[config.mk]
export PLATFORM = ihp-sg13g2
export DESIGN_NAME = sigma_np_acc_flat
export DESIGN_NICKNAME = d
export VERILOG_FILES = /design/src/rtl/sigma_np_acc_if.sv /design/src/rtl/sigma_np_acc.sv /design/src/flat_wrapper.sv
export SDC_FILE = /design/constraint.sdc
export NUM_CORES = 1
export LEC_CHECK = 0
export BUFFER_PORTS_ARGS = -buffer_cell sg13g2_buf_1
export CORE_ASPECT_RATIO = 1.25
export CORE_MARGIN = 25
export CORE_UTILIZATION = 52
export DETAILED_ROUTE_END_ITERATION = 10
export GPL_TIMING_DRIVEN = 0
export PLACE_DENSITY = 0.77
export SETUP_SLACK_MARGIN = 0.15
export SLEW_MARGIN = 10
export SYNTH_ARGS = -nofsm -noshare
export SYNTH_HDL_FRONTEND = slang
export SYNTH_SLANG_ARGS = --single-unit
[constraint.sdc]
create_clock -name clk -period 1.25 [get_ports clk]
set_clock_uncertainty 0.05 [all_clocks]
set_input_delay 0.1875 -clock clk [delete_from_list [all_inputs] [get_ports clk]]
set_output_delay 0.1875 -clock clk [all_outputs]
set_load 0.02 [all_outputs]
[src/rtl/sigma_np_acc_if.sv]
// sigma_np_acc_if: sample-side and result-side signals of the windowed accumulator
interface sigma_np_acc_if #(
  parameter int DW    = 8,
  parameter int LOG2N = 4
);
  localparam int OW = DW + LOG2N;
  logic [DW-1:0] data_in;
  logic          en;
  logic          syn_in;
  logic [OW-1:0] data_out;
  logic          syn_out;
  logic          busy;
  logic          err;
  modport master (output data_in, en, syn_in, input data_out, syn_out, busy, err);
  modport slave  (input data_in, en, syn_in, output data_out, syn_out, busy, err);
endinterface

[src/rtl/sigma_np_acc.sv]
// sigma_np_acc: sums 2^LOG2N valid samples after each syn_in rise, reports result/abort
module sigma_np_acc #(
  parameter int DW     = 8,
  parameter int LOG2N  = 4,
  parameter int SIGNED = 0,
  parameter int AVG    = 0
) (
  input logic          clk,
  input logic          res,
  sigma_np_acc_if.slave s
);
  localparam int OW = DW + LOG2N;
  localparam int N  = 1 << LOG2N;
  localparam logic [LOG2N:0] CMAX = (LOG2N + 1)'(N - 1);
  typedef enum logic {IDLE, ACC} state_t;
  state_t r_state, w_next;
  logic                  r_syn_d, r_syn_out, r_err;
  logic [OW-1:0]         r_acc, r_data;
  logic [LOG2N:0]        r_cnt;
  logic                  w_rise, w_last;
  logic [OW-1:0]         w_x, w_sum, w_sh, w_f;
  logic signed [OW-1:0]  w_ss;
  assign w_rise = s.syn_in & ~r_syn_d;
  assign w_last = (r_state == ACC) && !w_rise && s.en && (r_cnt == CMAX);
  assign w_x    = (SIGNED != 0) ? {{LOG2N{s.data_in[DW-1]}}, s.data_in} : {{LOG2N{1'b0}}, s.data_in};
  assign w_sum  = r_acc + w_x;
  // kept separate so the shift sees a purely signed operand and stays arithmetic
  assign w_ss   = $signed(w_sum) >>> LOG2N;
  assign w_sh   = (SIGNED != 0) ? w_ss : (w_sum >> LOG2N);
  assign w_f    = (AVG != 0) ? w_sh : w_sum;
  // state register
  always_ff @(posedge clk or posedge res)
    if (res) r_state <= IDLE;
    else r_state <= w_next;
  // a rise always (re)opens a window; the last sample closes it
  always_comb w_next = w_rise ? ACC : w_last ? IDLE : r_state;
  // edge detector, accumulator, sample counter and registered result
  always_ff @(posedge clk or posedge res)
    if (res) begin
      r_syn_d   <= 1'b0;
      r_syn_out <= 1'b0;
      r_err     <= 1'b0;
      r_acc     <= '0;
      r_cnt     <= '0;
      r_data    <= '0;
    end else begin
      r_syn_d   <= s.syn_in;
      r_syn_out <= w_last;
      r_err     <= w_rise && (r_state == ACC);
      if (w_rise) begin
        r_acc <= s.en ? w_x : '0;
        r_cnt <= s.en ? (LOG2N + 1)'(1) : '0;
      end else if (w_last) begin
        r_data <= w_f;
        r_acc  <= '0;
        r_cnt  <= '0;
      end else if (r_state == ACC && s.en) begin
        r_acc <= w_sum;
        r_cnt <= r_cnt + 1'b1;
      end
    end
  // outputs
  always_comb begin
    s.busy     = r_state == ACC;
    s.syn_out  = r_syn_out;
    s.err      = r_err;
    s.data_out = r_data;
  end
endmodule

[src/flat_wrapper.sv]
// flat-port wrapper written by rule: the top's interface ports become plain ports
module sigma_np_acc_flat 
#(
  parameter int DW     = 8,
  parameter int LOG2N  = 4,
  parameter int SIGNED = 0,
  parameter int AVG    = 0
)
  (clk, res, s_data_in, s_en, s_syn_in, s_data_out, s_syn_out, s_busy, s_err);
  sigma_np_acc_if #(.DW(DW), .LOG2N(LOG2N)) s_i ();
  input logic clk;
  input logic res;
  input wire logic [$bits(s_i.data_in)-1:0] s_data_in;
  input wire logic [$bits(s_i.en)-1:0] s_en;
  input wire logic [$bits(s_i.syn_in)-1:0] s_syn_in;
  output wire logic [$bits(s_i.data_out)-1:0] s_data_out;
  output wire logic [$bits(s_i.syn_out)-1:0] s_syn_out;
  output wire logic [$bits(s_i.busy)-1:0] s_busy;
  output wire logic [$bits(s_i.err)-1:0] s_err;
  assign s_i.data_in = s_data_in;
  assign s_i.en = s_en;
  assign s_i.syn_in = s_syn_in;
  assign s_data_out = s_i.data_out;
  assign s_syn_out = s_i.syn_out;
  assign s_busy = s_i.busy;
  assign s_err = s_i.err;
  sigma_np_acc #(.DW(DW), .LOG2N(LOG2N), .SIGNED(SIGNED), .AVG(AVG)) u_core (.clk(clk), .res(res), .s(s_i));
endmodule
==> flow_summary.toml, run 1 <==
[layout]
syn2layout_area_growth_pct = 31.2
fin_nets = 321
antenna-diode-count = 0
layout_common_cells = "sg13g2_buf_1 (72), sg13g2_dfrbpq_1 (23), sg13g2_nand2_1 (20), sg13g2_o21ai_1 (20), sg13g2_xnor2_1 (15)"
layout-drive-gt1-share_pct = 18.5
final.fill_count = 277
multiInputGateArea_um2 = 1820
final_common_cell = "sg13g2_buf_1"
final-seq-area_um2 = 1630

[yosys]
yosysWarnings = 1
post_synthesis_mean_instance_area_um2 = 16.2
synthesis.nets = 226
netlist_area_um2 = 3460
postSynthRegisterBits = 33
synth.distinct_cells = 29
syn-instance-count = 214
yosysSeqAreaShare_pct = 46.8

[routing]
drt-total-wl_um = 7230
initialDrtViolationCount = 127
firstDrtPassIters = 4
number_of_drc_violations_after_detailed_routing = 0
avgViaCountPerCell = 6.00
drt.antenna.violating_nets = 0
detailroute.via_count = 1885
wire_per_inst_um = 23.0

[die]
well_tap_count = 0
floorplan.core_area_um2 = 6300
die_area_um2 = 17400
placementRows = 23
die_width_um = 123
die_height_um = 141
ios = 27
initial_utilization_pct = 54.9

[clock_network]
cts_made_buffers = 9
path_clk_slew_ns = 0.04
cts-htree-levels = 3
cts-root-buf = "sg13g2_buf_4"
cts.path.max_buffers = 2
clock_sinks = 33
clk_latency_ns = 0.22
cts_tree = "built"

[worst_setup_path]
criticalPathCategory = "reg2reg"
startpoint_type = "flip-flop"
critical_path.max_fanout = 4
r2r_cells = 10
crit_family = "compound AO/OA/AOI/OAI gates"
cp.required_ns = 1.29
slowest_stage_delay_cp_ns = 0.20
cp.buffers_inverters = 3
cpMaxStageDelayCell = "sg13g2_dfrbpq_2"
cp-end-kind = "flip-flop"
worst_r2r_startpoint = "u_core.r_acc[0]"
cp_data_arrival_time_ns = 1.41
critical_path.reg2reg.endpoint = "u_core.r_acc[7]"
worstPathCellList = "a21o_1, a221oi_1, buf_2, buf_1, o21ai_1, a21oi_2, xnor2_1, buf_1, a22oi_1, o21ai_1"
r2r_slack_ns = -0.11

[placement]
hpwl_detailed_um = 4710
finalWeightedCongestion = 0.474
pre_cts_setup_slack_ns = -0.368
io_buffers = 26

[global_route]
grt_pass1_wl_um = 10800
grt_pass1_vias = 1733
grt_start_max_net_pins = 9
antenna_found_initial = 0
globalRouteTotalUtil_pct = 5.49
grt_overflow_total = 0

[sta]
finalHoldViolCount = 0
setup_viol = 14
post-route-min-period_ns = 1.36
max_clock_freq_mhz = 734
timing.final.max_slew_violations = 0
drv_fanout = 0
max_slew.worst_pin.slew_ns = 0.257
hold_slack_ns = 0.0220
timing.max_slew.rel_slack_pct = 89.8
layout_worst_path_cycle_share_pct = 109
grt_setup_unrepaired = "true"
setup_slack_of_the_critical_path_after_layout_ns = -0.113

[power_and_ir_drop]
vdd_drop_max_mv = 6.54
power.leakage_nw = 144
power_density_nw_per_um2 = 764

[worst_hold_path]
worstHoldPathCells = 1
hp-start = "s_syn_in"
hold-path-endpoint = "u_core.r_syn_d"
hold_path_class = "in2reg"

[status]
failed_checks = "negative setup slack"
run_status = "complete, but fails checks"

[job]
timing.max_cap.violations = 0
sequential cells by signal, summed over array words and instances (netlist names):
| signal | count |
|---|---|
| u_core.s.busy | 1 |
| u_core.s.syn_out | 1 |
| u_core.r_acc | 12 |
| u_core.s.data_out | 12 |
| u_core.r_cnt | 5 |
| u_core.s.err | 1 |
| u_core.r_syn_d | 1 |
stage by stage:
stage | instances | total power [mW] | cell area [um^2] | setup TNS, ns | util (%)
after detailed placement | 249 | 2.71 | 3730 | -5.29 | 59.3
final | 314 | 3.47 | 4540 | -0.751 | 72.0
after floorplan | 214 | 2.53 | 3480 | -0.0137 | -
after global routing | 314 | 3.64 | 4540 | -2.26 | 72.0
after global placement | 240 | 2.68 | 3670 | -4.66 | 58.2
after CTS | 296 | 3.36 | 4300 | -0.325 | 68.2
worst register-to-register path: stages, from the launching register on:
cell and delay [ns]:
sg13g2_dfrbpq_2 0.20, sg13g2_a21o_1 0.12, sg13g2_a221oi_1 0.15, sg13g2_buf_2 0.13, sg13g2_buf_1 0.07, sg13g2_o21ai_1 0.08
sg13g2_a21oi_2 0.11, sg13g2_xnor2_1 0.14, sg13g2_buf_1 0.10, sg13g2_a22oi_1 0.05, sg13g2_o21ai_1 0.04
synthesized netlist by cell type (all sizes together):
cell	n	area share (%)
a21o	6	2.2
a21oi	15	4.3
nand4	3	0.94
inv	7	1.1
nor3	9	2.4
xnor2	15	6.3
o21ai	20	5.2
and3	3	1.1
or3	1	0.37
nor2	19	4.1
xor2	12	5.0
nand3	7	1.8
and2	10	2.6
dfrbpq	33	47
nand2	22	4.6
or2	6	1.6
buf	6	1.5
nor2b	2	0.52
and4	1	0.42
nand2b	2	0.68
a22oi	6	1.9
a221oi	2	0.84
mux2	7	3.7
how the worst max path moves through the flow:
stage	startpoint	endpoint	slack [ns]	cells after the start
after floorplan	u_core.r_acc[0]	u_core.s.data_out[6]	-0.01	7
after global placement	s_data_in[0]	u_core.s.data_out[6]	-0.25	8
after detailed placement	s_en	u_core.s.data_out[4]	-0.37	7
after CTS	u_core.r_acc[0]	u_core.s.data_out[4]	-0.07	8
after global routing	u_core.r_acc[0]	u_core.r_acc[7]	-0.20	10
final	u_core.r_acc[0]	u_core.r_acc[7]	-0.11	10
cell families after synthesis:
| kind of cell | count (synthesis) | synth area share [%] |
|---|---|---|
| AOI/OAI and AO/OA | 49 | 14.4 |
| xor gates and xnor gates | 27 | 11.3 |
| buffers and inverters | 13 | 2.62 |
| DFF | 33 | 46.8 |
| muxes | 7 | 3.67 |
| and+or+nand+nor | 85 | 21.2 |
per-layer routing:
layer	share of wire, %	global-route usage, %	wire, um	vias to the layer above
Metal1	-	-	-	963
Metal2	55	14.9	3960	854
Metal3	41	7.81	2940	66
Metal4	4.5	0.243	323	2
Metal5	0.083	0	6	-
timing repair:
action                                  4_1_cts  5_1_grt
pin swaps                                    17       21
resized for setup                            31       18
setup buffers                                31       18
hold buffers                                  0        0
endpoints found under the setup margin       24       27
power by group:
| part | total (mW) | internal (mW) | switching (mW) |
|---|---|---|---|
| sequential | 1.86 | 1.72 | 0.140 |
| combinational | 1.06 | 0.525 | 0.534 |
| clock | 0.548 | 0.280 | 0.268 |
cell type report:
cell class                      count  share of cell area [%]
Multi-Input combinational cell    168                    40.1
Buffer                              6                    2.08
Timing Repair Buffer               84                    17.2
Sequential cell                    33                    36.0
Inverter                            7                   0.960
Clock inverter                      7                   0.840
Clock buffer                        9                    2.88
No activity file was read; power rests on OpenSTA's default activity.
==> run 2, diff against run 1 <==
--- a/config.mk
+++ b/config.mk
@@ -5,11 +5,11 @@
 export SDC_FILE = /design/constraint.sdc
 export NUM_CORES = 1
 export LEC_CHECK = 0
-export BUFFER_PORTS_ARGS = -buffer_cell sg13g2_buf_1
 export CORE_ASPECT_RATIO = 1.25
 export CORE_MARGIN = 25
-export CORE_UTILIZATION = 52
+export CORE_UTILIZATION = 56
 export DETAILED_ROUTE_END_ITERATION = 10
+export DONT_BUFFER_PORTS = 1
 export GPL_TIMING_DRIVEN = 0
 export PLACE_DENSITY = 0.77
 export SETUP_SLACK_MARGIN = 0.15
==> run 2 against run 1 <==
- the flow still finishes with violations (negative setup slack)
- routed wire length down 0.55%
- fmax down 0.91%
- critical path depth up 2
- clock-buffer cell count unchanged
- total power down 1.9%
- sequential power about the same
- non-clock buffer count down 41
- utilization down 0.32 points
- worst setup slack worse by 0.013 ns
- final cell count down 13%
- highest routed layer is now Metal4
==> flow_summary.toml, run 2 (synthesis results as in run 1) <==
[status]
run_status = "complete, but fails checks"
failed_checks = "negative setup slack"

[worst_setup_path]
cp-end-kind = "flip-flop"
criticalPathCategory = "reg2reg"
cp_data_arrival_time_ns = 1.43
r2r_slack_ns = -0.13
startpoint_type = "flip-flop"
r2r_cells = 12
critical_path.max_fanout = 4
cp.required_ns = 1.30

[layout]
final_common_cell = "sg13g2_buf_1"
post-route-cell-area_um2 = 4150
final-instance-count-excl-fill = 273
post-route-util_pct = 71.7
layout_common_cells = "sg13g2_buf_1 (33), sg13g2_dfrbpq_1 (27), sg13g2_nand2_1 (21)"
fin_nets = 280
layout-drive-gt1-share_pct = 17.6
final.fill_count = 275
syn2layout_area_growth_pct = 20.0
antenna-diode-count = 0

[routing]
wire_per_inst_um = 26.3
number_of_drc_violations_after_detailed_routing = 0
detailroute.via_count = 1762
firstDrtPassIters = 4
initialDrtViolationCount = 114
drt-total-wl_um = 7190
drt.antenna.violating_nets = 0
avgViaCountPerCell = 6.45

[sta]
setup_viol = 21
setup_slack_of_the_critical_path_after_layout_ns = -0.125
drv_fanout = 0
max_slew.worst_pin.slew_ns = 0.238
max_clock_freq_mhz = 727
post-route-min-period_ns = 1.38
layout_worst_path_cycle_share_pct = 110
grt_setup_unrepaired = "true"
totalNegativeSetupSlack_ns = -1.38
timing.max_slew.rel_slack_pct = 90.5
finalHoldViolCount = 0
hold_slack_ns = 0.0209
timing.final.max_slew_violations = 0

[placement]
placedInstanceArea_um2 = 3550
hpwl_detailed_um = 4710
io_buffers = 0
dp.cells = 223
pre_cts_setup_slack_ns = -0.335
finalWeightedCongestion = 0.491

[clock_network]
clock_sinks = 33
clk_latency_ns = 0.22
path_clk_slew_ns = 0.04
cts-htree-levels = 3
cts_made_buffers = 9
cts_tree = "built"
cts-root-buf = "sg13g2_buf_4"
cts.path.max_buffers = 2

[global_route]
grt_overflow_total = 0
grt_pass1_vias = 1636
globalRouteTotalUtil_pct = 6.03
antenna_found_initial = 0
grt_pass1_wl_um = 11000
grt_start_max_net_pins = 9

[die]
die_area_um2 = 16600
well_tap_count = 0
die_height_um = 138
ios = 27
initial_utilization_pct = 59.7
floorplan.core_area_um2 = 5790
die_width_um = 120
placementRows = 22

[job]
timing.max_cap.violations = 0

[worst_hold_path]
worstHoldPathCells = 2
hold_path_class = "in2reg"

[power_and_ir_drop]
power_mw = 3.40
power_density_nw_per_um2 = 820
power.leakage_nw = 127
vdd_drop_max_mv = 6.64
## run 2: timing repair
action / CTS / global route
hold buffers: 1 / 0
hold endpoints to repair: 1 / 0
setup buffers: 25 / 8
endpoints found under the setup margin: 25 / 26
pin swaps: 19 / 18
gates resized for setup: 18 / 15
## run 2: final cells by class
class | instances | area (um^2) | share of cell area [%]
Buffer | 6 | 78.0 | 1.88
Clock buffer | 9 | 131 | 3.15
Clock inverter | 7 | 38.1 | 0.918
Inverter | 7 | 43.5 | 1.05
Multi-Input combinational cell | 168 | 1810 | 43.6
Sequential cell | 33 | 1630 | 39.2
Timing Repair Buffer | 43 | 423 | 10.2
## run 2: worst paths after layout
kind	start	end
worst max register to register	u_core.r_acc[0]	u_core.r_acc[2]
worst min register to register	u_core.r_cnt[4]	u_core.r_cnt[4]
max in group asynchronous	res	u_core.s.data_out[1]
worst max-delay path	u_core.r_acc[0]	u_core.r_acc[2]
min in group asynchronous	res	u_core.s.data_out[10]
worst min-delay path	s_data_in[0]	u_core.r_acc[0]
## run 2: critical path: stages (launching register included)
cell,delay [ns]
sg13g2_dfrbpq_2,0.20
sg13g2_a21o_1,0.13
sg13g2_buf_1,0.07
sg13g2_buf_1,0.07
sg13g2_buf_1,0.07
sg13g2_buf_1,0.07
sg13g2_buf_1,0.07
sg13g2_buf_1,0.08
sg13g2_a21oi_2,0.08
sg13g2_xor2_1,0.15
sg13g2_nor3_1,0.07
sg13g2_o21ai_1,0.10
sg13g2_nand2_1,0.06
## run 2: where the power goes
group	internal (mW)	switching (mW)	total, mW
combinational	0.483	0.491	0.974
clock	0.280	0.262	0.542
sequential	1.71	0.175	1.89
total	2.47	0.927	3.40
## run 2: layer usage
metal | GRT usage [%] | wire length (um) | up-vias
Metal1 | - | - | 879
Metal2 | 16.4 | 3880 | 814
Metal3 | 8.41 | 2880 | 69
Metal4 | 0.0826 | 431 | 0
Metal5 | 0 | 0 | -
==> run 3, diff against run 2 <==
--- a/config.mk
+++ b/config.mk
@@ -11,7 +11,7 @@
 export DETAILED_ROUTE_END_ITERATION = 10
 export DONT_BUFFER_PORTS = 1
 export GPL_TIMING_DRIVEN = 0
-export PLACE_DENSITY = 0.77
+export PLACE_DENSITY = 0.84
 export SETUP_SLACK_MARGIN = 0.15
 export SLEW_MARGIN = 10
 export SYNTH_ARGS = -nofsm -noshare
==> run 3 against run 2 <==
- the run still ends with negative setup slack unresolved
- sequential share of layout area is 1.1 points lower
- critical path depth shrank 4
- combinational power is 2% higher
- sequential cell count unchanged
- critical path type unchanged
- critical endpoint is now u_core.s.data_out[7]
==> flow_summary.toml, run 3 (synthesis results as in run 1) <==
[clock_network]
cts.path.max_buffers = 2
cts-htree-levels = 3
path_clk_slew_ns = 0.04
cts-root-buf = "sg13g2_buf_4"
clock_sinks = 33
cts_tree = "built"
cts_made_buffers = 9
clk_latency_ns = 0.23

[global_route]
antenna_found_initial = 0
grt_pass1_wl_um = 10300
grt_start_max_net_pins = 9
globalRouteTotalUtil_pct = 5.73
grt_overflow_total = 0
grt_pass1_vias = 1591

[sta]
drv_fanout = 0
finalHoldViolCount = 0
timing.max_slew.rel_slack_pct = 90.0
grt_setup_unrepaired = "true"
max_slew.worst_pin.slew_ns = 0.252
setup_viol = 25
layout_worst_path_cycle_share_pct = 111
hold_slack_ns = 0.0338
post-route-min-period_ns = 1.39
setup_slack_of_the_critical_path_after_layout_ns = -0.141
timing.final.max_slew_violations = 0
max_clock_freq_mhz = 719

[layout]
fin_nets = 284
antenna-diode-count = 0
post-route-util_pct = 73.7
final_common_cell = "sg13g2_buf_1"
final.fill_count = 249
final-seq-area_um2 = 1630
multiInputGateArea_um2 = 1840
final-instance-count-excl-fill = 277
layout-drive-gt1-share_pct = 21.7
syn2layout_area_growth_pct = 23.3
layout_common_cells = "sg13g2_buf_1 (34), sg13g2_dfrbpq_1 (28), sg13g2_o21ai_1 (20)"

[power_and_ir_drop]
power.leakage_nw = 127
power_mw = 3.44
power_density_nw_per_um2 = 806
vdd_drop_max_mv = 11.7

[die]
die_area_um2 = 16600
floorplan.core_area_um2 = 5790
placementRows = 22
well_tap_count = 0
die_width_um = 120
ios = 27
initial_utilization_pct = 59.7
die_height_um = 138

[routing]
drt-total-wl_um = 7910
avgViaCountPerCell = 6.62
initialDrtViolationCount = 185
number_of_drc_violations_after_detailed_routing = 0
wire_per_inst_um = 28.6
detailroute.via_count = 1833
drt.antenna.violating_nets = 0
firstDrtPassIters = 6

[job]
timing.max_cap.violations = 0

[worst_setup_path]
cp-end-kind = "flip-flop"
startpoint_type = "flip-flop"
critical_path.max_fanout = 4
cp.required_ns = 1.31
cp_data_arrival_time_ns = 1.45
criticalPathCategory = "reg2reg"

[status]
failed_checks = "negative setup slack"
run_status = "complete, but fails checks"

[placement]
hpwl_detailed_um = 4470
dp.cells = 223
pre_cts_setup_slack_ns = -0.297
io_buffers = 0
finalWeightedCongestion = 0.497

[worst_hold_path]
hold_path_class = "in2reg"
-- run 3: worst max-delay path, cell delays in order (launching register included) --
cell and delay (ns):
sg13g2_dfrbpq_2 0.20, sg13g2_a21o_1 0.12, sg13g2_a221oi_1 0.13, sg13g2_buf_2 0.13, sg13g2_o21ai_1 0.11, sg13g2_a21oi_2 0.13, sg13g2_xnor2_1 0.16, sg13g2_xnor2_1 0.16
sg13g2_a21oi_2 0.08
-- run 3: metrics by stage --
| stage | setup TNS, ns | area, um^2 |
|---|---|---|
| floorplan | -0.0137 | 3480 |
| global placement | -1.11 | 3480 |
| detailed placement | -3.33 | 3550 |
| CTS | -0.310 | 4060 |
| global route | -4.17 | 4270 |
| finish | -1.50 | 4270 |
-- run 3: area by class of cell --
class / instances / share of cell area, %
inverter: 7 / 1.02
multi-input combinational: 168 / 43.2
sequential: 33 / 38.1
clock inverter: 7 / 0.893
clock buffer: 9 / 3.06
timing repair buffer: 47 / 11.9
buffer: 6 / 1.87
-- run 3: routing by layer --
layer	global-route usage (%)	share of wire [%]	wire length (um)	vias to the layer above
Metal4	0.138	8.0	629	3
Metal1	-	-	-	887
Metal5	0	0.42	33	-
Metal2	15.7	54	4280	840
Metal3	7.88	37	2960	103
-- run 3: repair_timing --
item,CTS,global route
hold buffers,1,0
setup buffers,22,15
endpoints found under the hold margin,1,0
pin swaps,18,15
setup endpoints to repair,25,26
gates resized for setup,27,21
-- run 3: where the power goes --
group          total (mW)  internal, mW  switching [mW]
clock network       0.569         0.281           0.288
registers            1.88          1.71           0.177
logic               0.989         0.475           0.514
total                3.44          2.46           0.978
-- run 3: path summary, 6_finish.rpt --
path,start,end,slack [ns],cells after the start
setup / recovery,u_core.r_acc[1],u_core.s.data_out[7],-0.14,8
hold / removal,s_data_in[0],u_core.r_acc[0],0.03,2
setup reg to reg,u_core.r_acc[1],u_core.s.data_out[7],-0.14,8
hold reg to reg,u_core.r_cnt[4],u_core.r_cnt[4],0.24,2
max in group asynchronous,res,u_core.s.syn_out,0.32,4
min in group asynchronous,res,u_core.s.data_out[9],0.24,2
